File: src/rtl/dmem_access_ctrl.sv
// Data-memory access controller: round-robin load/store arbiter with a cache
// lookup stage and a single in-flight transaction to the 10-cycle DataMemory.
module dmem_access_ctrl #(
  parameter int MEM_LATENCY = 10,
  parameter int TIMEOUT     = 16
) (
  input  logic        clk,
  input  logic        rstn,
  input  logic        ld_valid,
  output logic        ld_ready,
  input  logic [31:0] ld_pc,
  input  logic [31:0] ld_addr,
  input  logic [3:0]  ld_optype,
  input  logic        st_valid,
  output logic        st_ready,
  input  logic [31:0] st_pc,
  input  logic [31:0] st_addr,
  input  logic [3:0]  st_optype,
  input  logic [31:0] st_data,
  input  logic        flush,
  output logic        cache_lookup,
  output logic        cache_we,
  output logic [31:0] cache_addr,
  output logic [31:0] cache_wdata,
  input  logic        cache_hit,
  input  logic [31:0] cache_rdata,
  output logic        mem_read_en,
  output logic        mem_write_en,
  output logic        mem_cache_miss,
  output logic [31:0] mem_addr,
  output logic [3:0]  mem_optype,
  output logic [31:0] mem_wdata,
  output logic [31:0] mem_pc,
  input  logic        mem_data_valid,
  input  logic [31:0] mem_pc_ret,
  input  logic [31:0] mem_rdata,
  output logic        resp_valid,
  output logic [31:0] resp_pc,
  output logic [31:0] resp_data,
  output logic        resp_is_store,
  output logic        busy,
  output logic        timeout_err
);

  typedef enum logic [2:0] {IDLE, LOOKUP, MEM_ISSUE, MEM_WAIT, RESP} state_t;

  localparam int             CW       = $clog2(TIMEOUT + 1);
  localparam logic [CW-1:0]  LAT_LAST = CW'(MEM_LATENCY - 1);
  localparam logic [CW-1:0]  TO_LAST  = CW'(TIMEOUT - 1);
  localparam logic           GRANT_LD = 1'b0;
  localparam logic           GRANT_ST = 1'b1;

  state_t        state_q, state_d;
  logic          last_grant_q, last_grant_d;
  logic [31:0]   pc_q, pc_d;
  logic [31:0]   addr_q, addr_d;
  logic [3:0]    optype_q, optype_d;
  logic [31:0]   wdata_q, wdata_d;
  logic          is_store_q, is_store_d;
  logic          kill_q, kill_d;
  logic [31:0]   resp_data_q, resp_data_d;
  logic [CW-1:0] cnt_q, cnt_d;
  logic          timeout_err_q, timeout_err_d;
  logic          load_flush;

  always_ff @(posedge clk or negedge rstn) begin
    if (!rstn) begin
      state_q       <= IDLE;
      last_grant_q  <= GRANT_ST;
      pc_q          <= '0;
      addr_q        <= '0;
      optype_q      <= '0;
      wdata_q       <= '0;
      is_store_q    <= 1'b0;
      kill_q        <= 1'b0;
      resp_data_q   <= '0;
      cnt_q         <= '0;
      timeout_err_q <= 1'b0;
    end else begin
      state_q       <= state_d;
      last_grant_q  <= last_grant_d;
      pc_q          <= pc_d;
      addr_q        <= addr_d;
      optype_q      <= optype_d;
      wdata_q       <= wdata_d;
      is_store_q    <= is_store_d;
      kill_q        <= kill_d;
      resp_data_q   <= resp_data_d;
      cnt_q         <= cnt_d;
      timeout_err_q <= timeout_err_d;
    end
  end

  always_comb begin
    state_d        = state_q;
    last_grant_d   = last_grant_q;
    pc_d           = pc_q;
    addr_d         = addr_q;
    optype_d       = optype_q;
    wdata_d        = wdata_q;
    is_store_d     = is_store_q;
    kill_d         = kill_q;
    resp_data_d    = resp_data_q;
    cnt_d          = cnt_q;
    timeout_err_d  = timeout_err_q;
    ld_ready       = 1'b0;
    st_ready       = 1'b0;
    cache_lookup   = 1'b0;
    cache_we       = 1'b0;
    cache_addr     = '0;
    cache_wdata    = '0;
    mem_read_en    = 1'b0;
    mem_write_en   = 1'b0;
    mem_cache_miss = 1'b0;
    mem_addr       = '0;
    mem_optype     = '0;
    mem_wdata      = '0;
    mem_pc         = '0;
    resp_valid     = 1'b0;
    resp_pc        = '0;
    resp_data      = '0;
    resp_is_store  = 1'b0;
    load_flush     = flush && !is_store_q;

    case (state_q)
      IDLE: begin
        // On a tie the port that did not win last time gets the grant.
        ld_ready = ld_valid && (!st_valid || last_grant_q == GRANT_ST);
        st_ready = st_valid && (!ld_valid || last_grant_q == GRANT_LD);
        if (ld_ready) begin
          pc_d         = ld_pc;
          addr_d       = ld_addr;
          optype_d     = ld_optype;
          wdata_d      = '0;
          is_store_d   = 1'b0;
          last_grant_d = GRANT_LD;
          resp_data_d  = '0;
          state_d      = LOOKUP;
        end else if (st_ready) begin
          pc_d         = st_pc;
          addr_d       = st_addr;
          optype_d     = st_optype;
          wdata_d      = st_data;
          is_store_d   = 1'b1;
          last_grant_d = GRANT_ST;
          resp_data_d  = '0;
          state_d      = LOOKUP;
        end
      end
      LOOKUP: begin
        cache_lookup = 1'b1;
        cache_addr   = addr_q;
        if (is_store_q) begin
          cache_we    = 1'b1;
          cache_wdata = wdata_q;
          state_d     = MEM_ISSUE;
        end else if (cache_hit) begin
          resp_data_d = cache_rdata;
          state_d     = RESP;
        end else begin
          state_d = MEM_ISSUE;
        end
      end
      MEM_ISSUE: begin
        mem_read_en  = !is_store_q;
        mem_write_en = is_store_q;
        cnt_d        = '0;
        state_d      = MEM_WAIT;
      end
      MEM_WAIT: begin
        cnt_d = cnt_q + 1'b1;
        // Read data tagged with another PC belongs to nobody here; ignore it.
        if (!is_store_q && mem_data_valid && mem_pc_ret == pc_q) begin
          resp_data_d = mem_rdata;
          state_d     = RESP;
        end else if (is_store_q && cnt_q == LAT_LAST) begin
          state_d = RESP;
        end else if (cnt_q == TO_LAST) begin
          timeout_err_d = 1'b1;
          resp_data_d   = '0;
          state_d       = RESP;
        end
      end
      RESP: begin
        resp_valid    = !kill_q && !load_flush;
        resp_pc       = resp_valid ? pc_q : '0;
        resp_data     = resp_valid ? resp_data_q : '0;
        resp_is_store = resp_valid && is_store_q;
        kill_d        = 1'b0;
        state_d       = IDLE;
      end
      default: state_d = IDLE;
    endcase

    if (state_q == MEM_ISSUE || state_q == MEM_WAIT) begin
      mem_cache_miss = 1'b1;
      mem_addr       = addr_q;
      mem_optype     = optype_q;
      mem_wdata      = wdata_q;
      mem_pc         = pc_q;
    end

    // A squashed load keeps draining memory but its response is dropped.
    if (load_flush && state_q inside {LOOKUP, MEM_ISSUE, MEM_WAIT}) begin
      kill_d = 1'b1;
    end
  end

  assign busy        = (state_q != IDLE);
  assign timeout_err = timeout_err_q;

endmodule

File: config.mk
export PLATFORM = ihp-sg13g2
export DESIGN_NAME = dmem_access_ctrl
export DESIGN_NICKNAME = d
export VERILOG_FILES = /design/src/rtl/dmem_access_ctrl.sv
export SDC_FILE = /design/constraint.sdc
export NUM_CORES = 1
export LEC_CHECK = 0
export ABC_AREA = 1
export BUFFER_PORTS_ARGS = -buffer_cell sg13g2_buf_4
export CAP_MARGIN = 10
export CORE_MARGIN = 20
export CORE_UTILIZATION = 52
export DETAILED_ROUTE_END_ITERATION = 6
export PLACE_DENSITY = 0.94
export RECOVER_POWER = 100
export SKIP_CTS_REPAIR_TIMING = 1
export SKIP_LAST_GASP = 1
export SLEW_MARGIN = 40
export SYNTH_ARGS = -nofsm -noshare
export SYNTH_HDL_FRONTEND = slang
export SYNTH_SLANG_ARGS = --single-unit
File: constraint.sdc
create_clock -name clk -period 2.1 [get_ports clk]
set_input_delay 0.21 -clock clk [delete_from_list [all_inputs] [get_ports clk]]
set_output_delay 0.21 -clock clk [all_outputs]
set_load 0.005 [all_outputs]
==> results of run 1 <==
tightest hold or removal path, delay by kind of cell:
kind	cells	cell delay, ns
AO/OA/AOI/OAI	1	0.04
buffers and inverters	1	0.06
AND/OR/NAND/NOR	1	0.04
layer usage:
layer	vias up	part of all wire	wire (um)	global-route usage
Metal4	25	0.12	8004	0.01504
Metal2	5528	0.45	30130	0.4247
Metal1	5265	-	-	-
Metal5	-	0.0017	112	0
Metal3	1027	0.43	28410	0.2674
final cells by class:
cell class / count / area [um2] / area share
timing repair buffer: 692 / 8894 / 0.3496
multi-input combinational: 834 / 7125 / 0.2801
sequential: 144 / 7054 / 0.2773
clock buffer: 49 / 1504 / 0.05913
inverter: 132 / 772.9 / 0.03039
clock inverter: 16 / 87.09 / 0.003424
placed cells by master, fill, tap and decap left out:
cell / Yosys / layout
a21o_1: 2 / 2
a21oi_1: 47 / 47
a22oi_1: 68 / 68
and3_1: 1 / 1
buf_1: 58 / 158
buf_16: 0 / 16
buf_2: 16 / 8
buf_4: 7 / 501
buf_8: 4 / 33
dfrbpq_1: 144 / 144
dlygate4sd2_1: 0 / 3
dlygate4sd3_1: 0 / 22
inv_1: 118 / 132
inv_2: 10 / 11
inv_4: 3 / 4
inv_8: 1 / 1
nand2_1: 205 / 205
nand2_2: 32 / 32
nand2b_1: 4 / 4
nand3_1: 40 / 40
nand4_1: 36 / 36
nor2_1: 233 / 234
nor2_2: 7 / 6
nor2b_1: 68 / 68
nor3_1: 3 / 3
o21ai_1: 72 / 72
xnor2_1: 11 / 11
xor2_1: 5 / 5
flip-flops by register name, summed over array words and instances (netlist names):
| name | cells |
|---|---|
| optype_q | 4 |
| last_grant_q | 1 |
| resp_data_q | 32 |
| addr_q | 32 |
| cnt_q | 5 |
| is_store_q | 1 |
| state_q | 3 |
| wdata_q | 32 |
| kill_q | 1 |
| timeout_err | 1 |
| pc_q | 32 |
worst max-delay path by stage:
| stage | endpoint | slack, ns | cells after the start |
|---|---|---|---|
| finish | cache_addr[25] | -0.01 | 12 |
| global route | cache_addr[25] | -0.13 | 12 |
| CTS | cache_addr[4] | -0.16 | 12 |
| detailed placement | resp_data_q[6] | 0.25 | 12 |
| global placement | cache_addr[10] | 0.41 | 12 |
| floorplan | resp_data_q[0] | 0.82 | 14 |
synth_stat cells:
master	number
nor2_1	233
nand2_1	205
dfrbpq_1	144
inv_1	118
o21ai_1	72
a22oi_1	68
nor2b_1	68
buf_1	58
a21oi_1	47
nand3_1	40
nand4_1	36
nand2_2	32
buf_2	16
xnor2_1	11
inv_2	10
buf_4	7
nor2_2	7
xor2_1	5
buf_8	4
nand2b_1	4
inv_4	3
nor3_1	3
a21o_1	2
and3_1	1
inv_8	1
stage by stage:
step	area [um2]	setup slack, ns	std cells	setup TNS [ns]	hold WS (ns)
final	25440	-0.01109	1867	-0.01109	0.006726
after floorplan	15710	0.8185	1195	0	0.2683
after CTS	25030	-0.1604	1835	-1.628	-0.01539
after detailed placement	23430	0.2510	1770	0	0.2801
after global routing	25440	-0.1271	1867	-0.7288	-0.0005853
after global placement	23430	0.4119	1770	0	0.2807
power by group through the flow:
stage | clock [mW] | combinational, mW | sequential (mW)
2_1_floorplan | 0 | 2.91 | 5.61
3_3_place_gp | 0 | 5.44 | 5.66
3_5_place_dp | 0 | 5.61 | 5.70
4_1_cts | 3.31 | 5.76 | 5.69
5_1_grt | 3.47 | 6.55 | 5.78
6_report | 3.35 | 6.12 | 5.72
kinds of logic after synthesis:
family / share of synthesized area
DFF: 0.4491
xor gates and xnor gates: 0.01478
AOI/OAI and AO/OA: 0.1173
and+or+nand+nor: 0.3216
buffers and inverters: 0.09726
==> summary.txt, run 1 <==
Outcome
  • Status: complete, but fails checks
  • Failing checks: fanout limit, setup timing

Clock tree
  • Clk pin slew, worst setup/hold paths: approximately 0.03 ns
  • Clk Latency, worst-skew pair: approximately 0.37 ns
  • # clock sinks: approximately 140
  • CTS tree: done
  • H-tree depth: 5
  • CTS max path bufs: 3
  • Root Buffer: buf_8
  • CTS Buf Count: between 40 and 50

STA
  • Tightest Pin Transition: approximately 0.33 ns
  • Tcrit/Tclk final: 1.005
  • Tmin final: about 2.1 ns
  • Max-fanout violation count: 1
  • Worst rel slew slack: 0.8685
  • Final setup viols: 1
  • Fmax: between 400 and 500 MHz
  • Unrepaired setup endpoints after global routing: yes
  • Layout Skew: 0.009579 ns
  • Final hold vios: 0
  • Slew Viols, Final: 0
  • Setup ws final: -0.01109 ns

Synth
  • Synthesized area per cell: between 10 and 15 um2
  • Top post-synthesis cells by area: dfrbpq_1, nor2_1, nand2_1, a22oi_1, o21ai_1
  • Syn nets: approximately 1500
  • Yosys cell types: 25
  • Sequential element share of the synthesized area: 0.4491
  • YS warnings: 1
  • Post-Syn Area: about 0.016 mm2
  • Top cell type by total area after synthesis: dfrbpq_1
  • Mapped Cells: 1195
  • Synth top area share: 0.4491
  • FF+latch count, synth: between 100 and 150

GRT
  • Largest net degree at the start of global routing: 17
  • GRT overflow: 0
  • First-pass GRT wire length: 86160 um
  • Initial antenna violation count: 0
  • GR Util All Layers: 0.1720
  • Vias in the first global route: roughly 11000

Routing
  • WL per Instance: 35.70 um
  • Antenna viol nets, final: 0
  • # DRC: 0
  • Initial DRC Count: 1040
  • Detailed-route via count: ~12000
  • Drt total wl: 66650 um
  • First-pass DRT Iterations: 5
  • Vias per inst: between 6 and 7

Worst setup path
  • Worst-path cell chain: inv_2, nor2_1, inv_1, nor2_2, inv_2, buf_1, buf_2, buf_1, buf_2, buf_2, nor2_1, buf_4
  • R2r worst-path depth: 11
  • R2R Path Start: pc_q[31]
  • R2r endpoint: resp_data_q[18]
  • CP startpoint kind: flip-flop
  • CP startpoint: state_q[0]
  • WP data arrival: approximately 1.9 ns
  • CP max stage cell: dfrbpq_1
  • Setup crit end kind: output port
  • CP max stage delay: ~0.19 ns
  • Most frequent CP cell: buf_2
  • Crit path kind: flip-flop to output port
  • FF-to-FF setup slack: approximately 0.18 ns
  • Worst Path Max Fanout: 8
  • Buf/Inv on CP: 9
  • Family with the most delay on the worst path: buffers and inverters
  • CP required: around 1.9 ns

Floorplan
  • Initial Util: 0.5330
  • DIE AREA: ~0.046 mm2
  • Number of cell rows: 45
  • Core Box Area: just under 0.03 mm2
  • Die width: 213.8 um
  • IO Count: 510
  • Die outline height: 213.8 um
  • Tap cell count: 0

Worst hold path
  • Hold path startpoint: st_data[24]
  • WHS Path Cells: 3
  • Hold endpoint: wdata_q[24]
  • HP Class: primary input to flip-flop

Power and ir drop
  • P per Cell Area: approximately 600 mW/mm2
  • Sequential power share: 0.376
  • Internal: ~10 mW
  • Net Sw Frac: 0.3301
  • Psw: approximately 5.0 mW
  • Combinational power share: 0.403
  • Clock share of power: 0.221
  • Pwr Total: about 15 mW
  • Leak: ~560 nW
  • Maximum vdd ir drop: roughly 0.0074 V

Finish
  • Share of cells above drive strength 1: 0.3278
  • Fillers: ~910
  • Layout overhead on the synthesized area: 61.91%
  • Antenna diodes: 0
  • Fin nets: between 2000 and 2500
  • Final Util: 0.8630

Placement
  • Port bufs: 509
  • Placer Congestion: around 0.66
  • DPL Wire Length: about 50000 um

Run
  • Maxcap violations: 0
(Power assumes the default switching activity.)
==> inputs of run 2 (changes only) <==
- CORE_UTILIZATION: 52 -> 31
- PLACE_DENSITY: 0.94 -> 0.62
- REMOVE_ABC_BUFFERS: not set -> 1
==> run 2 against run 1 <==
Net effect:
- the run ends with fanout limit unresolved
- count of clock-buffer cells in the layout is the same
- maximum frequency increased by 9.0%
- global-route usage is 6.8 points lower
- die area up 54%
- total power down 5.3%
- clock power is 2% lower
- critical path depth decreased by 3
- critical path type unchanged
- highest routed layer unchanged
==> summary.txt, run 2 (synthesis gave the netlist of run 1 again) <==
Finish
  • Commonest non-fill, non-tap cell in the layout: buf_4
  • Commonest cells after routing, fill and taps aside: buf_4, nor2_1, nand2_1
  • Layout overhead on the synthesized area: 64.10%
  • Share of cells above drive strength 1: 0.2237
  • Final Util: 0.5235
  • Antenna diodes: 0
  • Finished Layout Cells: roughly 1900
  • Fin nets: about 2100

GRT
  • GRT overflow: 0
  • Initial antenna violation count: 0
  • Vias in the first global route: about 11000
  • First-pass GRT wire length: between 80000 and 90000 um
  • Largest net degree at the start of global routing: 17
  • GR Util All Layers: 0.1037

Worst setup path
  • Setup crit end kind: output port
  • CP startpoint kind: flip-flop
  • Crit path kind: flip-flop to output port
  • CP required: 1.89 ns
  • Worst Path Max Fanout: 7
  • WP data arrival: approximately 1.7 ns

Floorplan
  • Number of cell rows: 58
  • DIE AREA: ~0.07 mm2
  • Die width: around 270 um
  • Core Box Area: just under 0.05 mm2
  • Initial Util: 0.3190
  • Die outline height: 265.1 um
  • Tap cell count: 0
  • IO Count: a little over 500

Power and ir drop
  • Leak: about 1700 nW
  • Sequential power share: 0.393
  • Net Sw Frac: 0.3037
  • Psw: between 4 and 5 mW
  • Combinational power share: 0.379
  • Maximum vdd ir drop: around 0.023 V
  • Internal: about 10 mW
  • Pwr Total: 14.40 mW
  • P per Cell Area: around 560 mW/mm2
  • Clock share of power: 0.229

STA
  • Slew Viols, Final: 0
  • Tcrit/Tclk final: 0.9221
  • Fmax: just over 500 MHz
  • Setup ws final: about 0.16 ns
  • Max-fanout violation count: 1
  • Layout Skew: approximately 0.0082 ns
  • Worst rel slew slack: 0.8630
  • Final setup viols: 0
  • Tmin final: 1.936 ns
  • Final hold vios: 0
  • Tightest Pin Transition: ~0.34 ns

Routing
  • WL per Instance: about 31 um
  • Detailed-route via count: about 10000
  • Drt total wl: around 58000 um
  • # DRC: 0
  • Vias per inst: between 5 and 6
  • Antenna viol nets, final: 0
  • Initial DRC Count: ~340
  • First-pass DRT Iterations: 5

Run
  • Maxcap violations: 0

Clock tree
  • Root Buffer: buf_8
  • H-tree depth: 5
  • CTS tree: done
  • # clock sinks: roughly 140
  • Clk Latency, worst-skew pair: roughly 0.37 ns
  • CTS max path bufs: 3
  • Clk pin slew, worst setup/hold paths: approximately 0.020 ns
  • CTS Buf Count: around 50

Placement
  • Placer Congestion: approximately 0.62
  • Post-Place Worst Slack: ~0.21 ns
  • Placed insts: approximately 1800
  • Port bufs: between 500 and 600
  • DPL Wire Length: between 40000 and 50000 um

Outcome
  • Failing checks: fanout limit
  • Status: complete, but fails checks

Worst hold path
  • HP Class: primary input to flip-flop
-- run 2: worst paths after layout --
kind | to | cells past startpoint | slack (ns) | startpoint
min in group asynchronous | resp_data_q[23] | 1 | 0.32 | rstn
hold / removal | optype_q[0] | 3 | 0.02 | st_optype[0]
hold reg to reg | timeout_err | 1 | 0.29 | timeout_err
max in group asynchronous | resp_data_q[26] | 4 | 1.04 | rstn
setup / recovery | mem_addr[25] | 9 | 0.16 | state_q[1]
setup reg to reg | resp_data_q[14] | 10 | 0.21 | state_q[1]
-- run 2: routing by layer --
metal   track usage  wire [um]
Metal3       0.1819      28220
Metal4     0.002717       1130
Metal2       0.2354      28980
Metal5            0         41
-- run 2: worst max-delay path, cell delays in order (launching register included) --
cell and delay, ns:
dfrbpq_1 0.21, inv_1 0.07, nor2_2 0.14, inv_1 0.07, buf_2 0.17, buf_1 0.17
buf_1 0.16, buf_1 0.15, nor2_1 0.09, buf_4 0.12
-- run 2: power by group through the flow --
stage                     logic (mW)  registers (mW)  clock network, mW
after floorplan                 2.66            5.60                  0
after CTS                       5.67            5.67               3.33
final                           5.45            5.65               3.29
after global placement          5.58            5.68                  0
after detailed placement        5.63            5.69                  0
after global routing            6.03            5.73               3.47
-- run 2: area by class of cell --
| class | instances | area (um2) |
|---|---|---|
| clock inverter | 16 | 87.09 |
| clock buffer | 49 | 1504 |
| timing repair buffer | 716 | 9284 |
| inverter | 132 | 758.4 |
| fill | 2878 | 23470 |
| sequential | 144 | 7054 |
| multi-input combinational | 834 | 7092 |
-- run 2: through the flow --
stage | instance area, um2 | setup TNS, ns | hold WS (ns)
5_1_grt | 25780 | -0.001378 | 0.0008000
4_1_cts | 25070 | -0.1810 | -0.03008
3_5_place_dp | 23480 | 0 | 0.2817
3_3_place_gp | 23480 | 0 | 0.2772
2_1_floorplan | 14950 | -192.06 | 0.2683
6_report | 25780 | 0 | 0.02263
==> inputs of run 3 (changes only) <==
==> constraint.sdc (replaced) <==
create_clock -name clk -period 2.1 [get_ports clk]
set_input_delay 0.105 -clock clk [delete_from_list [all_inputs] [get_ports clk]]
set_output_delay 0.105 -clock clk [all_outputs]
set_load 0.005 [all_outputs]
==> run 3 against run 2 <==
Net effect:
- the flow finishes with violations (hold timing, fanout limit)
- design area is 8.0% higher
- clock power hardly changed
- worst hold slack worse by 0.025 ns
- critical path depth stayed put
- flip-flop and latch count stayed put
- count of clock-buffer cells in the layout stayed put
- via count is 6.4% higher
- core utilization is 4.2 points higher
- non-clock buffer count is 123 higher
- critical endpoint is now resp_pc[28]
- combinational power is 4.4% higher
- final cell count is 6.5% higher
- sequential share of layout area is 2.0 points lower
==> summary.txt, run 3 (synthesis gave the netlist of run 1 again) <==
Floorplan
  • IO Count: 510
  • Tap cell count: 0
  • Die width: approximately 270 um
  • DIE AREA: between 0.07 and 0.08 mm2
  • Core Box Area: between 0.04 and 0.05 mm2
  • Initial Util: 0.3190
  • Number of cell rows: 58
  • Die outline height: approximately 270 um

Finish
  • Share of cells above drive strength 1: 0.1986
  • Commonest non-fill, non-tap cell in the layout: buf_4
  • Commonest cells after routing, fill and taps aside: buf_4, nor2_1, nand2_1
  • Fillers: 2701
  • Final Util: 0.5651
  • Finished Layout Cells: ~2000
  • Multi-input gate area: 0.007085 mm2
  • Reg area: between 0.007 and 0.008 mm2
  • Antenna diodes: 0
  • Layout overhead on the synthesized area: 77.15%
  • Fin nets: between 2000 and 2500

Placement
  • Placer Congestion: a little over 0.6
  • Placed insts: between 1500 and 2000
  • DPL Wire Length: between 40000 and 50000 um
  • Port bufs: about 510

Routing
  • # DRC: 0
  • First-pass DRT Iterations: 5
  • Drt total wl: 61890 um
  • Antenna viol nets, final: 0
  • WL per Instance: between 30 and 40 um
  • Vias per inst: between 5 and 6
  • Detailed-route via count: 10968
  • Initial DRC Count: ~580

Worst setup path
  • Crit path to: resp_pc[28]
  • CP required: ~2 ns
  • CP startpoint kind: flip-flop
  • CP startpoint: state_q[1]
  • FF-to-FF setup slack: roughly 0.22 ns
  • Crit path kind: flip-flop to output port
  • R2r endpoint: pc_q[13]
  • R2R Path Start: state_q[2]
  • WP data arrival: about 1.8 ns
  • Worst Path Max Fanout: 8
  • Setup crit end kind: output port
  • R2r worst-path depth: 10

Clock tree
  • Clk pin slew, worst setup/hold paths: 0.03 ns
  • CTS max path bufs: 3
  • Root Buffer: buf_8
  • H-tree depth: 5
  • CTS tree: done
  • CTS Buf Count: 49
  • # clock sinks: 144
  • Clk Latency, worst-skew pair: 0.37 ns

STA
  • Final hold vios: 1
  • Tcrit/Tclk final: 0.9073
  • Worst rel slew slack: 0.8706
  • Tmin final: approximately 1.9 ns
  • Hold Slack: -0.002813 ns
  • Unrepaired setup endpoints after global routing: no
  • Setup tns final: 0 ns
  • Tightest Pin Transition: ~0.32 ns
  • Slew Viols, Final: 0
  • Fmax: about 520 MHz
  • Layout Skew: approximately 0.0081 ns
  • Max-fanout violation count: 1
  • Final setup viols: 0

Power and ir drop
  • P per Cell Area: about 530 mW/mm2
  • Pwr Total: ~15 mW
  • Maximum vdd ir drop: around 0.0083 V
  • Leak: approximately 1600 nW

GRT
  • Vias in the first global route: roughly 10000
  • Largest net degree at the start of global routing: 17
  • GR Util All Layers: 0.1034
  • First-pass GRT wire length: between 80000 and 90000 um
  • Initial antenna violation count: 0
  • GRT overflow: 0

Outcome
  • Failing checks: hold timing, fanout limit
  • Status: complete, but fails checks

Worst hold path
  • HP Class: primary input to flip-flop

Run
  • Maxcap violations: 0
run 3: changes by cell type in the layout (fill, tap and decap cells not counted):
cell | previous run | this run
dlygate4sd3_1 | 55 | 182
nor2_2 | 5 | 6
dlygate4sd2_1 | 126 | 164
buf_4 | 327 | 309
inv_4 | 2 | 3
inv_1 | 136 | 135
nand2_2 | 24 | 21
buf_2 | 6 | 2
nand2_1 | 213 | 216
buf_1 | 162 | 160
nor2_1 | 235 | 234
dlygate4sd1_1 | 40 | 22
run 3: worst max-delay path, cell delays in order (launching register included):
cell,delay (ns)
dfrbpq_1,0.20
nor2_1,0.07
inv_1,0.05
nor2_1,0.08
nor2b_1,0.14
inv_1,0.16
buf_1,0.19
buf_1,0.19
nor2_1,0.10
dlygate4sd2_1,0.23
run 3: area by class of cell:
class | count | area share
clock buffer | 49 | 0.05405
sequential | 144 | 0.2535
multi-input combinational | 834 | 0.2546
timing repair buffer | 839 | 0.4073
clock inverter | 16 | 0.003129
inverter | 132 | 0.02745
run 3: worst min-delay path by stage:
stage / from / end / slack, ns / depth (start not counted)
final: cache_rdata[23] / resp_data_q[23] / -0.003 / 5
after global routing: st_pc[23] / pc_q[23] / 0.0003 / 3
after CTS: st_data[1] / wdata_q[1] / -0.13 / 3
after detailed placement: st_data[19] / wdata_q[19] / 0.27 / 3
after global placement: st_data[11] / wdata_q[11] / 0.27 / 3
after floorplan: rstn / addr_q[0] / 0.20 / 0
run 3: report_power, final:
part	internal, mW	switching, mW	total [mW]
combinational	2.56	3.13	5.69
sequential	5.34	0.317	5.65
clock	2.28	1.02	3.30
total	10.2	4.47	14.6
run 3: per-layer routing:
layer   vias to the layer above  track usage  wire [um]
Metal3                      287       0.1755      28050
Metal2                     5140       0.2432      31790
Metal4                        0     0.001420       2051
Metal1                     5541            -          -
Metal5                        -            0          0
run 3: per-stage QoR:
step / instance area, um2 / worst slack, ns
after floorplan: 14950 / -1.890
final: 27830 / 0.1947
after global placement: 23420 / 0.3301
after CTS: 25010 / 0.09659
after global routing: 27830 / 0.009117
after detailed placement: 23420 / 0.2495
